`src/rtl/fetch_ctrl.sv`:
```
// rtl/fetch_ctrl.sv - instruction fetch controller with 2-entry issue buffer
module fetch_ctrl #(
    parameter logic [7:0] RESET_PC = 8'h00
) (
    input  logic        clk,
    input  logic        rst_n,
    input  logic        start_i,
    output logic [7:0]  pc_o,
    input  logic [15:0] instr_i,
    output logic [15:0] instr_o,
    output logic [7:0]  instr_pc_o,
    output logic        instr_valid_o,
    input  logic        instr_ready_i,
    input  logic        redirect_i,
    input  logic [7:0]  redirect_pc_i,
    output logic        busy_o,
    output logic        halt_o
);

    typedef enum logic [1:0] {
        S_IDLE  = 2'd0,
        S_FETCH = 2'd1,
        S_DRAIN = 2'd2,
        S_HALT  = 2'd3
    } state_t;

    state_t      state_q, state_d;
    logic [7:0]  pc_q, pc_d;
    logic [1:0]  count_q, count_d;

    // Buffer slot 0 is always the head; slot 1 is the second-oldest entry.
    logic [7:0]  e0_pc_q, e0_pc_d;
    logic [15:0] e0_instr_q, e0_instr_d;
    logic [7:0]  e1_pc_q, e1_pc_d;
    logic [15:0] e1_instr_q, e1_instr_d;

    logic        pop;
    logic        fetch_en;
    logic        halt_word;
    logic        push;
    logic        flush;

    assign instr_valid_o = (count_q != 2'd0);
    assign pop           = instr_valid_o && instr_ready_i;
    assign halt_word     = (instr_i[15:12] == 4'hF);

    // A fetch needs a free slot now, or one freed by a same-cycle pop;
    // a redirect always wins over fetching.
    assign fetch_en = (state_q == S_FETCH) && !redirect_i &&
                      ((count_q < 2'd2) || pop);
    assign push     = fetch_en && !halt_word;

    assign pc_o       = pc_q;
    assign instr_o    = e0_instr_q;
    assign instr_pc_o = e0_pc_q;
    assign busy_o     = (state_q == S_FETCH) || (state_q == S_DRAIN);
    assign halt_o     = (state_q == S_HALT);

    // Next-state, next-pc and buffer-clear decision.
    always_comb begin
        state_d = state_q;
        pc_d    = pc_q;
        flush   = 1'b0;
        unique case (state_q)
            S_IDLE, S_HALT: begin
                // start beats a simultaneous redirect; redirect alone is ignored here
                if (start_i) begin
                    state_d = S_FETCH;
                    pc_d    = RESET_PC;
                    flush   = 1'b1;
                end
            end
            S_FETCH: begin
                if (redirect_i) begin
                    state_d = S_FETCH;
                    pc_d    = redirect_pc_i;
                    flush   = 1'b1;
                end else if (fetch_en) begin
                    if (halt_word) begin
                        // HALT word is consumed here: nothing buffered, pc stays on it
                        state_d = S_DRAIN;
                    end else begin
                        pc_d = pc_q + 8'd1;
                    end
                end
            end
            S_DRAIN: begin
                if (redirect_i) begin
                    state_d = S_FETCH;
                    pc_d    = redirect_pc_i;
                    flush   = 1'b1;
                end else if (count_q == 2'd0) begin
                    state_d = S_HALT;
                end
            end
            default: begin
                state_d = S_IDLE;
            end
        endcase
    end

    // Buffer update: pop shifts slot 1 to the head, push lands at the tail.
    always_comb begin
        count_d    = count_q;
        e0_pc_d    = e0_pc_q;
        e0_instr_d = e0_instr_q;
        e1_pc_d    = e1_pc_q;
        e1_instr_d = e1_instr_q;
        unique case ({push, pop})
            2'b11: begin
                if (count_q == 2'd1) begin
                    e0_pc_d    = pc_q;
                    e0_instr_d = instr_i;
                end else begin
                    e0_pc_d    = e1_pc_q;
                    e0_instr_d = e1_instr_q;
                    e1_pc_d    = pc_q;
                    e1_instr_d = instr_i;
                end
            end
            2'b01: begin
                e0_pc_d    = e1_pc_q;
                e0_instr_d = e1_instr_q;
                count_d    = count_q - 2'd1;
            end
            2'b10: begin
                if (count_q == 2'd0) begin
                    e0_pc_d    = pc_q;
                    e0_instr_d = instr_i;
                end else begin
                    e1_pc_d    = pc_q;
                    e1_instr_d = instr_i;
                end
                count_d = count_q + 2'd1;
            end
            default: begin
                count_d = count_q;
            end
        endcase
        // Stale slot contents are left in place; count==0 marks them invalid.
        if (flush) begin
            count_d = 2'd0;
        end
    end

    // State register.
    always_ff @(posedge clk or negedge rst_n) begin
        if (!rst_n) begin
            state_q <= S_IDLE;
        end else begin
            state_q <= state_d;
        end
    end

    // Program counter, occupancy and buffer slots.
    always_ff @(posedge clk or negedge rst_n) begin
        if (!rst_n) begin
            pc_q       <= RESET_PC;
            count_q    <= 2'd0;
            e0_pc_q    <= 8'h00;
            e0_instr_q <= 16'h0000;
            e1_pc_q    <= 8'h00;
            e1_instr_q <= 16'h0000;
        end else begin
            pc_q       <= pc_d;
            count_q    <= count_d;
            e0_pc_q    <= e0_pc_d;
            e0_instr_q <= e0_instr_d;
            e1_pc_q    <= e1_pc_d;
            e1_instr_q <= e1_instr_d;
        end
    end

endmodule

```
`config.mk`:
```
export PLATFORM = asap7
export DESIGN_NAME = fetch_ctrl
export DESIGN_NICKNAME = d
export VERILOG_FILES = /design/src/rtl/fetch_ctrl.sv
export SDC_FILE = /design/constraint.sdc
export NUM_CORES = 1
export LEC_CHECK = 0
export BUFFER_PORTS_ARGS = -buffer_cell BUFx2_ASAP7_75t_R
export CAP_MARGIN = 20
export CORE_AREA = 2.5 2.5 11.6 11.8
export CORNER = WC
export DETAILED_ROUTE_END_ITERATION = 7
export DIE_AREA = 0 0 14.1 14.3
export GPL_TIMING_DRIVEN = 0
export PLACE_DENSITY = 0.95
export RECOVER_POWER = 25
export SLEW_MARGIN = 10
export SYNTH_ARGS = -nofsm -noshare
export SYNTH_HDL_FRONTEND = slang
export SYNTH_SLANG_ARGS = --single-unit
```
`constraint.sdc`:
```
# times in ps, capacitances in fF
create_clock -name clk -period 960 [get_ports clk]
set_input_delay 192 -clock clk [delete_from_list [all_inputs] [get_ports clk]]
set_output_delay 192 -clock clk [all_outputs]
set_load 5 [all_outputs]
```
==> flow_summary.json, run 1 <==
{
  "p_int_w": 0.000170,
  "layout-drive-gt1-share_pct": 35.8,
  "num-fill-cells": 401,
  "io_pins": 64,
  "fmax_mhz": 1710,
  "place_congestion": 0.575,
  "routed_wl_mm": 1.09,
  "synthCells": 355,
  "gr-total-overflow": 0,
  "synth_seq_area_share_pct": 45.5,
  "cpMostUsedCell": "BUFx2",
  "setup_viol": 0,
  "wire_per_inst_um": 1.94,
  "reg2regPathDepth": 6,
  "die_w_um": 14.1,
  "critical-path-max-stage-delay_ps": 95,
  "ctsResizeCount": 0,
  "crit_buf_inv": 3,
  "cts_setup_buffers": 0,
  "crit_end": "busy_o",
  "reg2reg_from": "count_q[1]",
  "skew_ps": 8.13,
  "crit_slowest_cell": "DFFASRHQNx1",
  "fin_crit_ps": 584,
  "row_count": 33,
  "yosysWarnings": 1,
  "route.detailed.drc": 0,
  "slew_viol_final": 0,
  "die_y_um": 14.3,
  "hold_buffers": 0,
  "placed_cells": 544,
  "clk_pin_slew_worst_paths_ps": 49,
  "ant_nets": 0,
  "regArea_um2": 22.7,
  "viasPerCell": 6.70,
  "syn2layout_area_growth_pct": 22.0,
  "p_total_w": 0.000276,
  "synth_area_leaders": "DFFASRHQNx1, AO21x1, OA21x2",
  "dp_hpwl_um": 854,
  "cp_cell_sequence": "BUFx2 -> XNOR2x2 -> INVx2 -> BUFx2",
  "r2r_setup_slack_ps": 492,
  "ir_drop_mv": 1.49,
  "p_sw_w": 0.000106,
  "pwr-share-comb_pct": 44.9,
  "synth.avg_cell_area_um2": 0.141,
  "required_ps": 768,
  "final.setup.tns_ps": 0,
  "clk_latency_ps": 94,
  "grt_pass1_vias": 3454,
  "die_area_um2": 202,
  "maxCapViolCount": 0,
  "synthArstFlopShare_pct": 100,
  "outcome": "completed",
  "rsz0062_at_grt": "no",
  "cts-root-buf": "BUFx2",
  "ys_types": 34,
  "slew-limit-headroom_pct": 42.3,
  "p_sw_share_pct": 38.3,
  "synth_largest_area_cell": "DFFASRHQNx1",
  "first_iter_violations": 137,
  "r2r_end": "e1_instr_q[10]",
  "worst_setup_path_start_kind": "register",
  "cp_data_arrival_time_ps": 392,
  "multiInputGateArea_um2": 22.3,
  "worstMarginPinSlew_ps": 185,
  "hold_class": "reg2reg",
  "synthDominantCellAreaShare_pct": 45.5,
  "fin_cells": 560,
  "core_region_area_um2": 80.4,
  "ys_ff_latch": 60,
  "synth_area_um2": 49.9,
  "post-route-period-util_pct": 60.9,
  "clockBufferDepth": 2,
  "critical_path_class": "reg2out",
  "fin_nets": 518,
  "num_vias": 3754,
  "grt_pass1_wl_mm": 1.71,
  "cts_buffers": 9,
  "h-tree-depth": 3,
  "crit_cells": 4,
  "end_kind": "output pin",
  "crit_path_start": "state_q[1]",
  "first_pass_iters": 4,
  "power_density_nw_per_um2": 4520,
  "hold_viol": 0,
  "critPathTopFamily": "buffers and inverters",
  "holdWs_ps": 82.1,
  "p_seq_share_pct": 39.8,
  "synth_flop_cell": "DFFASRHQNx1",
  "cts_sinks": 60,
  "p_leak_nw": 572,
  "final_core_util_pct": 75.8,
  "cts_tree": "done",
  "grt_usage_pct": 6.56,
  "n_antenna_cell": 0,
  "start_util_pct": 62.1,
  "portBuffers": 62,
  "grt_start_max_net_pins": 28,
  "critical_path.max_fanout": 10,
  "clkPwrFrac_pct": 15.3
}
-- layout by cell type, fill, tap and decap left out, types with 10 or more instances in the layout --
master and count:
BUFx2 82, DFFASRHQNx1 60, TIEHIx1 60, INVx1 54
AO21x1 40, OA21x2 26, NAND2x1 19, AND3x1 18
NOR2x1 16, AOI21x1 15, OA211x2 14, AND2x2 11
AOI211x1 11, AO21x2 10
-- per-layer routing --
| layer | GRT usage, % | wire length [um] | up-vias | part of all wire, % |
|---|---|---|---|---|
| M7 | 0 | 0 | - | 0 |
| M4 | 2.32 | 137 | 59 | 13 |
| M6 | 0 | 0 | 2 | 0 |
| M5 | 3.17 | 62 | 2 | 5.7 |
| M3 | 13.2 | 551 | 306 | 51 |
| M2 | 13.3 | 333 | 1983 | 31 |
| M1 | - | - | 1402 | - |
-- worst min-delay path by stage --
stage / start / to / slack (ps) / depth (start not counted)
finish: instr_o[5] / instr_o[5] / 82 / 1
global route: instr_o[8] / instr_o[8] / 86 / 1
CTS: instr_o[5] / instr_o[5] / 83 / 1
detailed placement: instr_o[5] / instr_o[5] / 84 / 1
global placement: instr_o[5] / instr_o[5] / 83 / 1
floorplan: instr_o[0] / instr_o[0] / 81 / 1
-- cells in the mapped netlist (3+ instances only) --
| cell | n |
|---|---|
| OA21x2 | 26 |
| XNOR2x2 | 4 |
| OAI21x1 | 6 |
| AOI21x1 | 15 |
| AND3x1 | 18 |
| BUFx6f | 4 |
| OA211x2 | 14 |
| BUFx3 | 7 |
| DFFASRHQNx1 | 60 |
| BUFx2 | 9 |
| OR4x1 | 3 |
| NAND2x1 | 19 |
| AO21x2 | 10 |
| NOR2x1 | 16 |
| AO21x1 | 40 |
| AND2x2 | 11 |
| OR3x1 | 7 |
| INVx1 | 54 |
| AOI211x1 | 11 |
-- cell families (layout without fill, tap and decap cells) --
group,after synthesis,after routing,synth area share [%]
compound gates,128,128,28.1
xor+xnor,4,4,1.28
buf+inv,79,159,9.78
flops,60,60,45.5
other cells,1,60,0.0876
simple gates,83,83,15.2
-- layout make-up --
type / count / area share, %
Timing Repair Buffer: 64 / 7.92
Tap cell: 66 / 3.16
Tie cell: 60 / 4.31
Sequential cell: 60 / 37.3
Clock inverter: 2 / 0.239
Multi-Input combinational cell: 215 / 36.5
Clock buffer: 14 / 2.49
Buffer: 24 / 4.04
Inverter: 55 / 3.97
-- stage by stage --
stage          instance area (um^2)  worst slack [ps]
2_1_floorplan                  52.5               440
6_report                       60.9               376
3_5_place_dp                   59.5               380
5_1_grt                        60.9               352
4_1_cts                        61.2               374
3_3_place_gp                   59.0               386
-- sequential cells by signal, indices dropped and copies added (netlist names) --
register	cells
state_q	2
e1_instr_q	16
e1_pc_q	8
instr_pc_o	8
instr_o	16
pc_o	8
count_q	2
-- power groups by stage --
stage	clock, W	sequential [W]	combinational (W)
floorplan	0	0.000109	0.0000976
global route	0.0000444	0.000111	0.000130
detailed placement	0	0.000111	0.000124
global placement	0	0.000110	0.000122
CTS	0.0000424	0.000110	0.000125
finish	0.0000423	0.000110	0.000124
(Power assumes the default switching activity.)
==> run 2: changes to the inputs <==
--- a/config.mk
+++ b/config.mk
@@ -5,14 +5,15 @@
 export SDC_FILE = /design/constraint.sdc
 export NUM_CORES = 1
 export LEC_CHECK = 0
+export ABC_AREA = 1
 export BUFFER_PORTS_ARGS = -buffer_cell BUFx2_ASAP7_75t_R
 export CAP_MARGIN = 20
-export CORE_AREA = 2.5 2.5 11.6 11.8
+export CORE_AREA = 2.5 2.5 12.7 12.9
 export CORNER = WC
 export DETAILED_ROUTE_END_ITERATION = 7
-export DIE_AREA = 0 0 14.1 14.3
+export DIE_AREA = 0 0 15.2 15.4
 export GPL_TIMING_DRIVEN = 0
-export PLACE_DENSITY = 0.95
+export PLACE_DENSITY = 0.86
 export RECOVER_POWER = 25
 export SLEW_MARGIN = 10
 export SYNTH_ARGS = -nofsm -noshare
==> constraint.sdc (replaced) <==
# times in ps, capacitances in fF
create_clock -name clk -period 526 [get_ports clk]
set_input_delay 105.2 -clock clk [delete_from_list [all_inputs] [get_ports clk]]
set_output_delay 105.2 -clock clk [all_outputs]
set_load 5 [all_outputs]
==> run 2 against run 1 <==
Final cell count is 5.7% higher. Critical path type is now reg2reg. Flip-flop and latch count stayed put. Worst setup slack worse by 330 ps. Largest cell class is now multi-input combinational cells.
==> flow_summary.json, run 2 <==
{
  "setup_viol": 0,
  "synthCells": 377,
  "placed_cell_area_um2": 62.0,
  "required_ps": 590,
  "wire_per_inst_um": 1.83,
  "ys_ff_latch": 60,
  "end_kind": "register",
  "grt_pass1_wl_mm": 1.76,
  "synth.most_common_cell": "DFFASRHQNx1",
  "hold_class": "in2async",
  "critical_path.max_fanout": 10,
  "ir_drop_mv": 3.98,
  "core_region_area_um2": 101,
  "slew_viol_final": 0,
  "cts-root-buf": "BUFx2",
  "worstMarginPinSlew_ps": 183,
  "slew-limit-headroom_pct": 42.9,
  "final_common_cell": "BUFx2",
  "worst_slack_ps": 48.8,
  "die_y_um": 15.4,
  "portBuffers": 62,
  "row_count": 37,
  "n_antenna_cell": 0,
  "synth_area_leaders": "DFFASRHQNx1, AOI21x1, NAND2x1",
  "critical_path_class": "reg2reg",
  "grt_start_max_net_pins": 28,
  "synth_seq_area_share_pct": 43.6,
  "cts_buffers": 9,
  "post-route-period-util_pct": 90.7,
  "synthArstFlopShare_pct": 100,
  "num-fill-cells": 536,
  "cp_data_arrival_time_ps": 542,
  "cts_tree": "done",
  "clk_pin_slew_worst_paths_ps": 53,
  "hold_viol": 0,
  "cts_sinks": 60,
  "final.setup.tns_ps": 0,
  "worst_setup_path_start_kind": "register",
  "synth_largest_area_cell": "DFFASRHQNx1",
  "final_area_um2": 63.1,
  "multiInputGateArea_um2": 25.1,
  "routed_wl_mm": 1.08,
  "ant_nets": 0,
  "placed_cells": 574,
  "layout-drive-gt1-share_pct": 35.7,
  "final_cell_mix": "BUFx2, DFFASRHQNx1, TIEHIx1",
  "die_w_um": 15.2,
  "yosysWarnings": 1,
  "first_pass_iters": 4,
  "place_congestion": 0.547,
  "outcome": "completed",
  "io_pins": 64,
  "clk_latency_ps": 95,
  "maxCapViolCount": 0,
  "start_util_pct": 51.4,
  "clockBufferDepth": 2,
  "rsz0062_at_grt": "no",
  "viasPerCell": 6.16,
  "ctsResizeCount": 0,
  "dp_hpwl_um": 864,
  "syn2layout_area_growth_pct": 21.1,
  "fin_cells": 592,
  "grt_usage_pct": 5.80,
  "p_leak_nw": 585,
  "synth.avg_cell_area_um2": 0.138,
  "first_iter_violations": 46,
  "synthDominantCellAreaShare_pct": 43.6,
  "die_area_um2": 234,
  "ys_types": 24,
  "gr-total-overflow": 0,
  "fin_nets": 542,
  "skew_ps": 9.48,
  "h-tree-depth": 3,
  "fmax_mhz": 2100,
  "grt_pass1_vias": 3520,
  "fin_crit_ps": 477,
  "synth_flop_cell": "DFFASRHQNx1",
  "synth_area_um2": 52.1,
  "dp_slack_ps": 41.0,
  "regArea_um2": 22.7,
  "power_density_nw_per_um2": 10700,
  "num_vias": 3644,
  "synth_common_cells": "DFFASRHQNx1, NAND2x1, INVx1, AOI21x1, OA21x2",
  "route.detailed.drc": 0
}
[run 2: cell types whose count changed in the layout (fill, tap and decap cells not counted), moves of 18 or more]
cell,delta
AND2x2,+18
AOI21x1,+31
OAI21x1,+20
NAND2x1,+32
AO21x1,-33
[run 2: kinds of logic (layout without fill, tap and decap cells)]
family / count (synthesis) / in the layout / synth area share [%]
buf+inv: 70 / 152 / 8.17
compound gates: 116 / 116 / 25.0
flops: 60 / 60 / 43.6
other cells: 1 / 60 / 0.0839
simple gates: 126 / 126 / 21.9
xor+xnor: 4 / 4 / 1.23
[run 2: where the power goes]
group	switching, W	leakage, nW	total [W]	internal [W]
clock	0.0000408	23.0	0.0000702	0.0000294
combinational	0.000228	406	0.000394	0.000166
sequential	0.0000305	156	0.000213	0.000182
total	0.000299	585	0.000677	0.000377
[run 2: worst max-delay path, cell delays in order (launching register included)]
cell and delay (ps):
DFFASRHQNx1 103, BUFx6f 41, INVx3 17, NAND2x2 20
NOR2x2 31, NAND2x2 30, AOI21x1 46, INVx2 38
BUFx3 55, AND2x2 41, OAI21x1 18
[run 2: routing by layer]
metal / routed length, um / vias up / share of wire (%) / track usage [%]
M1: - / 1403 / - / -
M2: 371 / 1956 / 34 / 12.4
M3: 522 / 226 / 48 / 11.3
M4: 129 / 55 / 12 / 2.34
M5: 60 / 4 / 5.5 / 2.38
M6: 0 / 0 / 0 / 0
M7: 0 / - / 0 / 0
[run 2: layout make-up]
class,instances,share of cell area [%]
Sequential cell,60,36.0
Multi-Input combinational cell,246,39.7
Inverter,53,3.77
Buffer,17,2.98
Tap cell,74,3.42
Clock inverter,5,0.624
Tie cell,60,4.16
Clock buffer,11,1.69
Timing Repair Buffer,66,7.62
[run 2: metrics by stage]
stage / total power [W] / hold WS (ps) / utilization (%)
4_1_cts: 0.000683 / 18.6 / 62.7
5_1_grt: 0.000707 / 15.0 / 62.2
2_1_floorplan: 0.000542 / 77.0 / -
6_report: 0.000677 / 22.5 / 62.2
3_5_place_dp: 0.000614 / 102 / 61.2
3_3_place_gp: 0.000606 / 101 / 60.5
[run 2: worst paths after layout]
kind,slack (ps),to,cells past startpoint,from
max,49,instr_pc_o[6],10,state_q[0]
min,23,instr_pc_o[5],2,rst_n
max reg2reg,49,instr_pc_o[6],10,state_q[0]
min reg2reg,97,instr_o[7],2,e1_instr_q[7]
max in group asynchronous,353,instr_o[4],3,rst_n
min in group clk,34,instr_o[9],3,instr_i[9]
[run 2: timing repair]
item	CTS	global route
setup buffers	1	0
hold buffers	1	0
endpoints found under the hold margin	7	0
endpoints found under the setup margin	1	0
==> run 3: changes to the inputs <==
--- a/config.mk
+++ b/config.mk
@@ -8,12 +8,13 @@
 export ABC_AREA = 1
 export BUFFER_PORTS_ARGS = -buffer_cell BUFx2_ASAP7_75t_R
 export CAP_MARGIN = 20
-export CORE_AREA = 2.5 2.5 12.7 12.9
+export CORE_AREA = 2.5 2.5 11.8 12
 export CORNER = WC
 export DETAILED_ROUTE_END_ITERATION = 7
-export DIE_AREA = 0 0 15.2 15.4
+export DIE_AREA = 0 0 14.3 14.5
 export GPL_TIMING_DRIVEN = 0
-export PLACE_DENSITY = 0.86
+export MAX_ROUTING_LAYER = M5
+export PLACE_DENSITY = 0.95
 export RECOVER_POWER = 25
 export SLEW_MARGIN = 10
 export SYNTH_ARGS = -nofsm -noshare
==> constraint.sdc (replaced) <==
# times in ps, capacitances in fF
create_clock -name clk -period 580 [get_ports clk]
set_input_delay 116 -clock clk [delete_from_list [all_inputs] [get_ports clk]]
set_output_delay 116 -clock clk [all_outputs]
set_load 5 [all_outputs]
==> run 3 against run 2 <==
First-iteration DRC count grew 63%. Sequential power is 8% lower. Clock power decreased by 2%. Core utilization up 12 points. Largest cell class unchanged.
==> flow_summary.json, run 3 (synthesized netlist as in run 2, its figures left out) <==
{
  "cp_data_arrival_time_ps": 418,
  "critical_path_class": "reg2out",
  "first_pass_iters": 4,
  "grtUsagem4_pct": 2.38,
  "cts_sinks": 60,
  "outcome": "completed",
  "final.setup.tns_ps": 0,
  "placed_cells": 568,
  "cts_tree": "done",
  "routed_wl_mm": 1.08,
  "n_antenna_cell": 0,
  "core_region_area_um2": 84.8,
  "setup_viol": 0,
  "multiInputGateArea_um2": 25.1,
  "regArea_um2": 22.7,
  "num-fill-cells": 421,
  "worst_setup_path_start_kind": "register",
  "critPathTopFamily": "flip-flops",
  "grt_pass1_wl_mm": 1.76,
  "die_area_um2": 207,
  "ir_drop_mv": 2.94,
  "h-tree-depth": 3,
  "cp_cell_sequence": "INVx1 -> NAND2x1 -> NAND2x1 -> BUFx2",
  "die_w_um": 14.3,
  "place_congestion": 0.606,
  "rsz0062_at_grt": "no",
  "start_util_pct": 61.5,
  "skew_ps": 10.5,
  "ctsResizeCount": 0,
  "clk_latency_ps": 96,
  "busiest_layer": "M2",
  "hold_class": "in2async",
  "p_leak_nw": 592,
  "viasPerCell": 6.35,
  "hold_buffers": 0,
  "slew_viol_final": 0,
  "dp_hpwl_um": 866,
  "layout-drive-gt1-share_pct": 35.5,
  "m3_usage_pct": 13.1,
  "fin_nets": 540,
  "fin_cells": 584,
  "m2_usage_pct": 13.8,
  "clockBufferDepth": 2,
  "fin_crit_ps": 534,
  "hold_viol": 0,
  "grt_usage_pct": 8.46,
  "syn2layout_area_growth_pct": 21.2,
  "num_vias": 3709,
  "maxCapViolCount": 0,
  "first_iter_violations": 75,
  "die_y_um": 14.5,
  "grt_pass1_vias": 3518,
  "final_cell_mix": "BUFx2, DFFASRHQNx1, TIEHIx1",
  "crit_buf_inv": 2,
  "route.detailed.drc": 0,
  "ant_nets": 0,
  "row_count": 34,
  "fmax_mhz": 1870,
  "required_ps": 464,
  "cpMostUsedCell": "NAND2x1",
  "slew-limit-headroom_pct": 43.2,
  "io_pins": 64,
  "clk_pin_slew_worst_paths_ps": 55,
  "crit_slowest_cell": "DFFASRHQNx1",
  "critical_path.max_fanout": 6,
  "cts-root-buf": "BUFx2",
  "cts_buffers": 9,
  "gr-total-overflow": 0,
  "wire_per_inst_um": 1.85,
  "portBuffers": 62,
  "final_common_cell": "BUFx2",
  "end_kind": "output pin",
  "power_density_nw_per_um2": 9830,
  "grt_start_max_net_pins": 27,
  "worstMarginPinSlew_ps": 182,
  "critical-path-max-stage-delay_ps": 132,
  "cts_setup_buffers": 0,
  "post-route-period-util_pct": 92.0
}
## run 3: worst paths after layout
check	start	end	slack (ps)	cells past startpoint
max in group asynchronous	rst_n	instr_pc_o[0]	326	3
hold reg to reg	e1_pc_q[4]	instr_pc_o[4]	98	2
min in group clk	instr_i[9]	instr_o[9]	43	3
hold / removal	rst_n	instr_o[7]	19	1
setup reg to reg	state_q[1]	pc_o[2]	104	8
setup / recovery	state_q[1]	busy_o	46	4
## run 3: final cells by class
| cell class | count | area share, % |
|---|---|---|
| repair buffers | 64 | 7.69 |
| clock inverters | 4 | 0.531 |
| multi-input cells | 246 | 39.7 |
| tie cells | 60 | 4.16 |
| inverters | 53 | 3.76 |
| flip-flops and latches | 60 | 36.0 |
| well taps | 68 | 3.14 |
| clock buffers | 12 | 2.01 |
| plain buffers | 17 | 2.98 |
## run 3: power breakdown
part	switching, W	total, W	internal, W
Combinational	0.000206	0.000357	0.000150
Sequential	0.0000293	0.000195	0.000165
Clock	0.0000372	0.0000691	0.0000319
## run 3: stage by stage
| step | total power [W] | setup WS, ps | util, % | hold WS, ps | instance area (um^2) |
|---|---|---|---|---|---|
| floorplan | 0.000492 | 113 | - | 87.8 | 54.7 |
| global placement | 0.000548 | 90.1 | 72.2 | 101 | 61.2 |
| detailed placement | 0.000556 | 84.7 | 72.9 | 102 | 61.8 |
| CTS | 0.000624 | 44.8 | 74.8 | 9.40 | 63.4 |
| global route | 0.000646 | 24.4 | 74.5 | 13.4 | 63.1 |
| finish | 0.000621 | 46.5 | 74.5 | 19.0 | 63.1 |
## run 3: metal layers
layer / up-vias / wire length [um]
M4: 48 / 127
M5: 0 / 51
M3: 255 / 533
M2: 2007 / 369
M6: 0 / 0
M1: 1399 / -
M7: - / 0
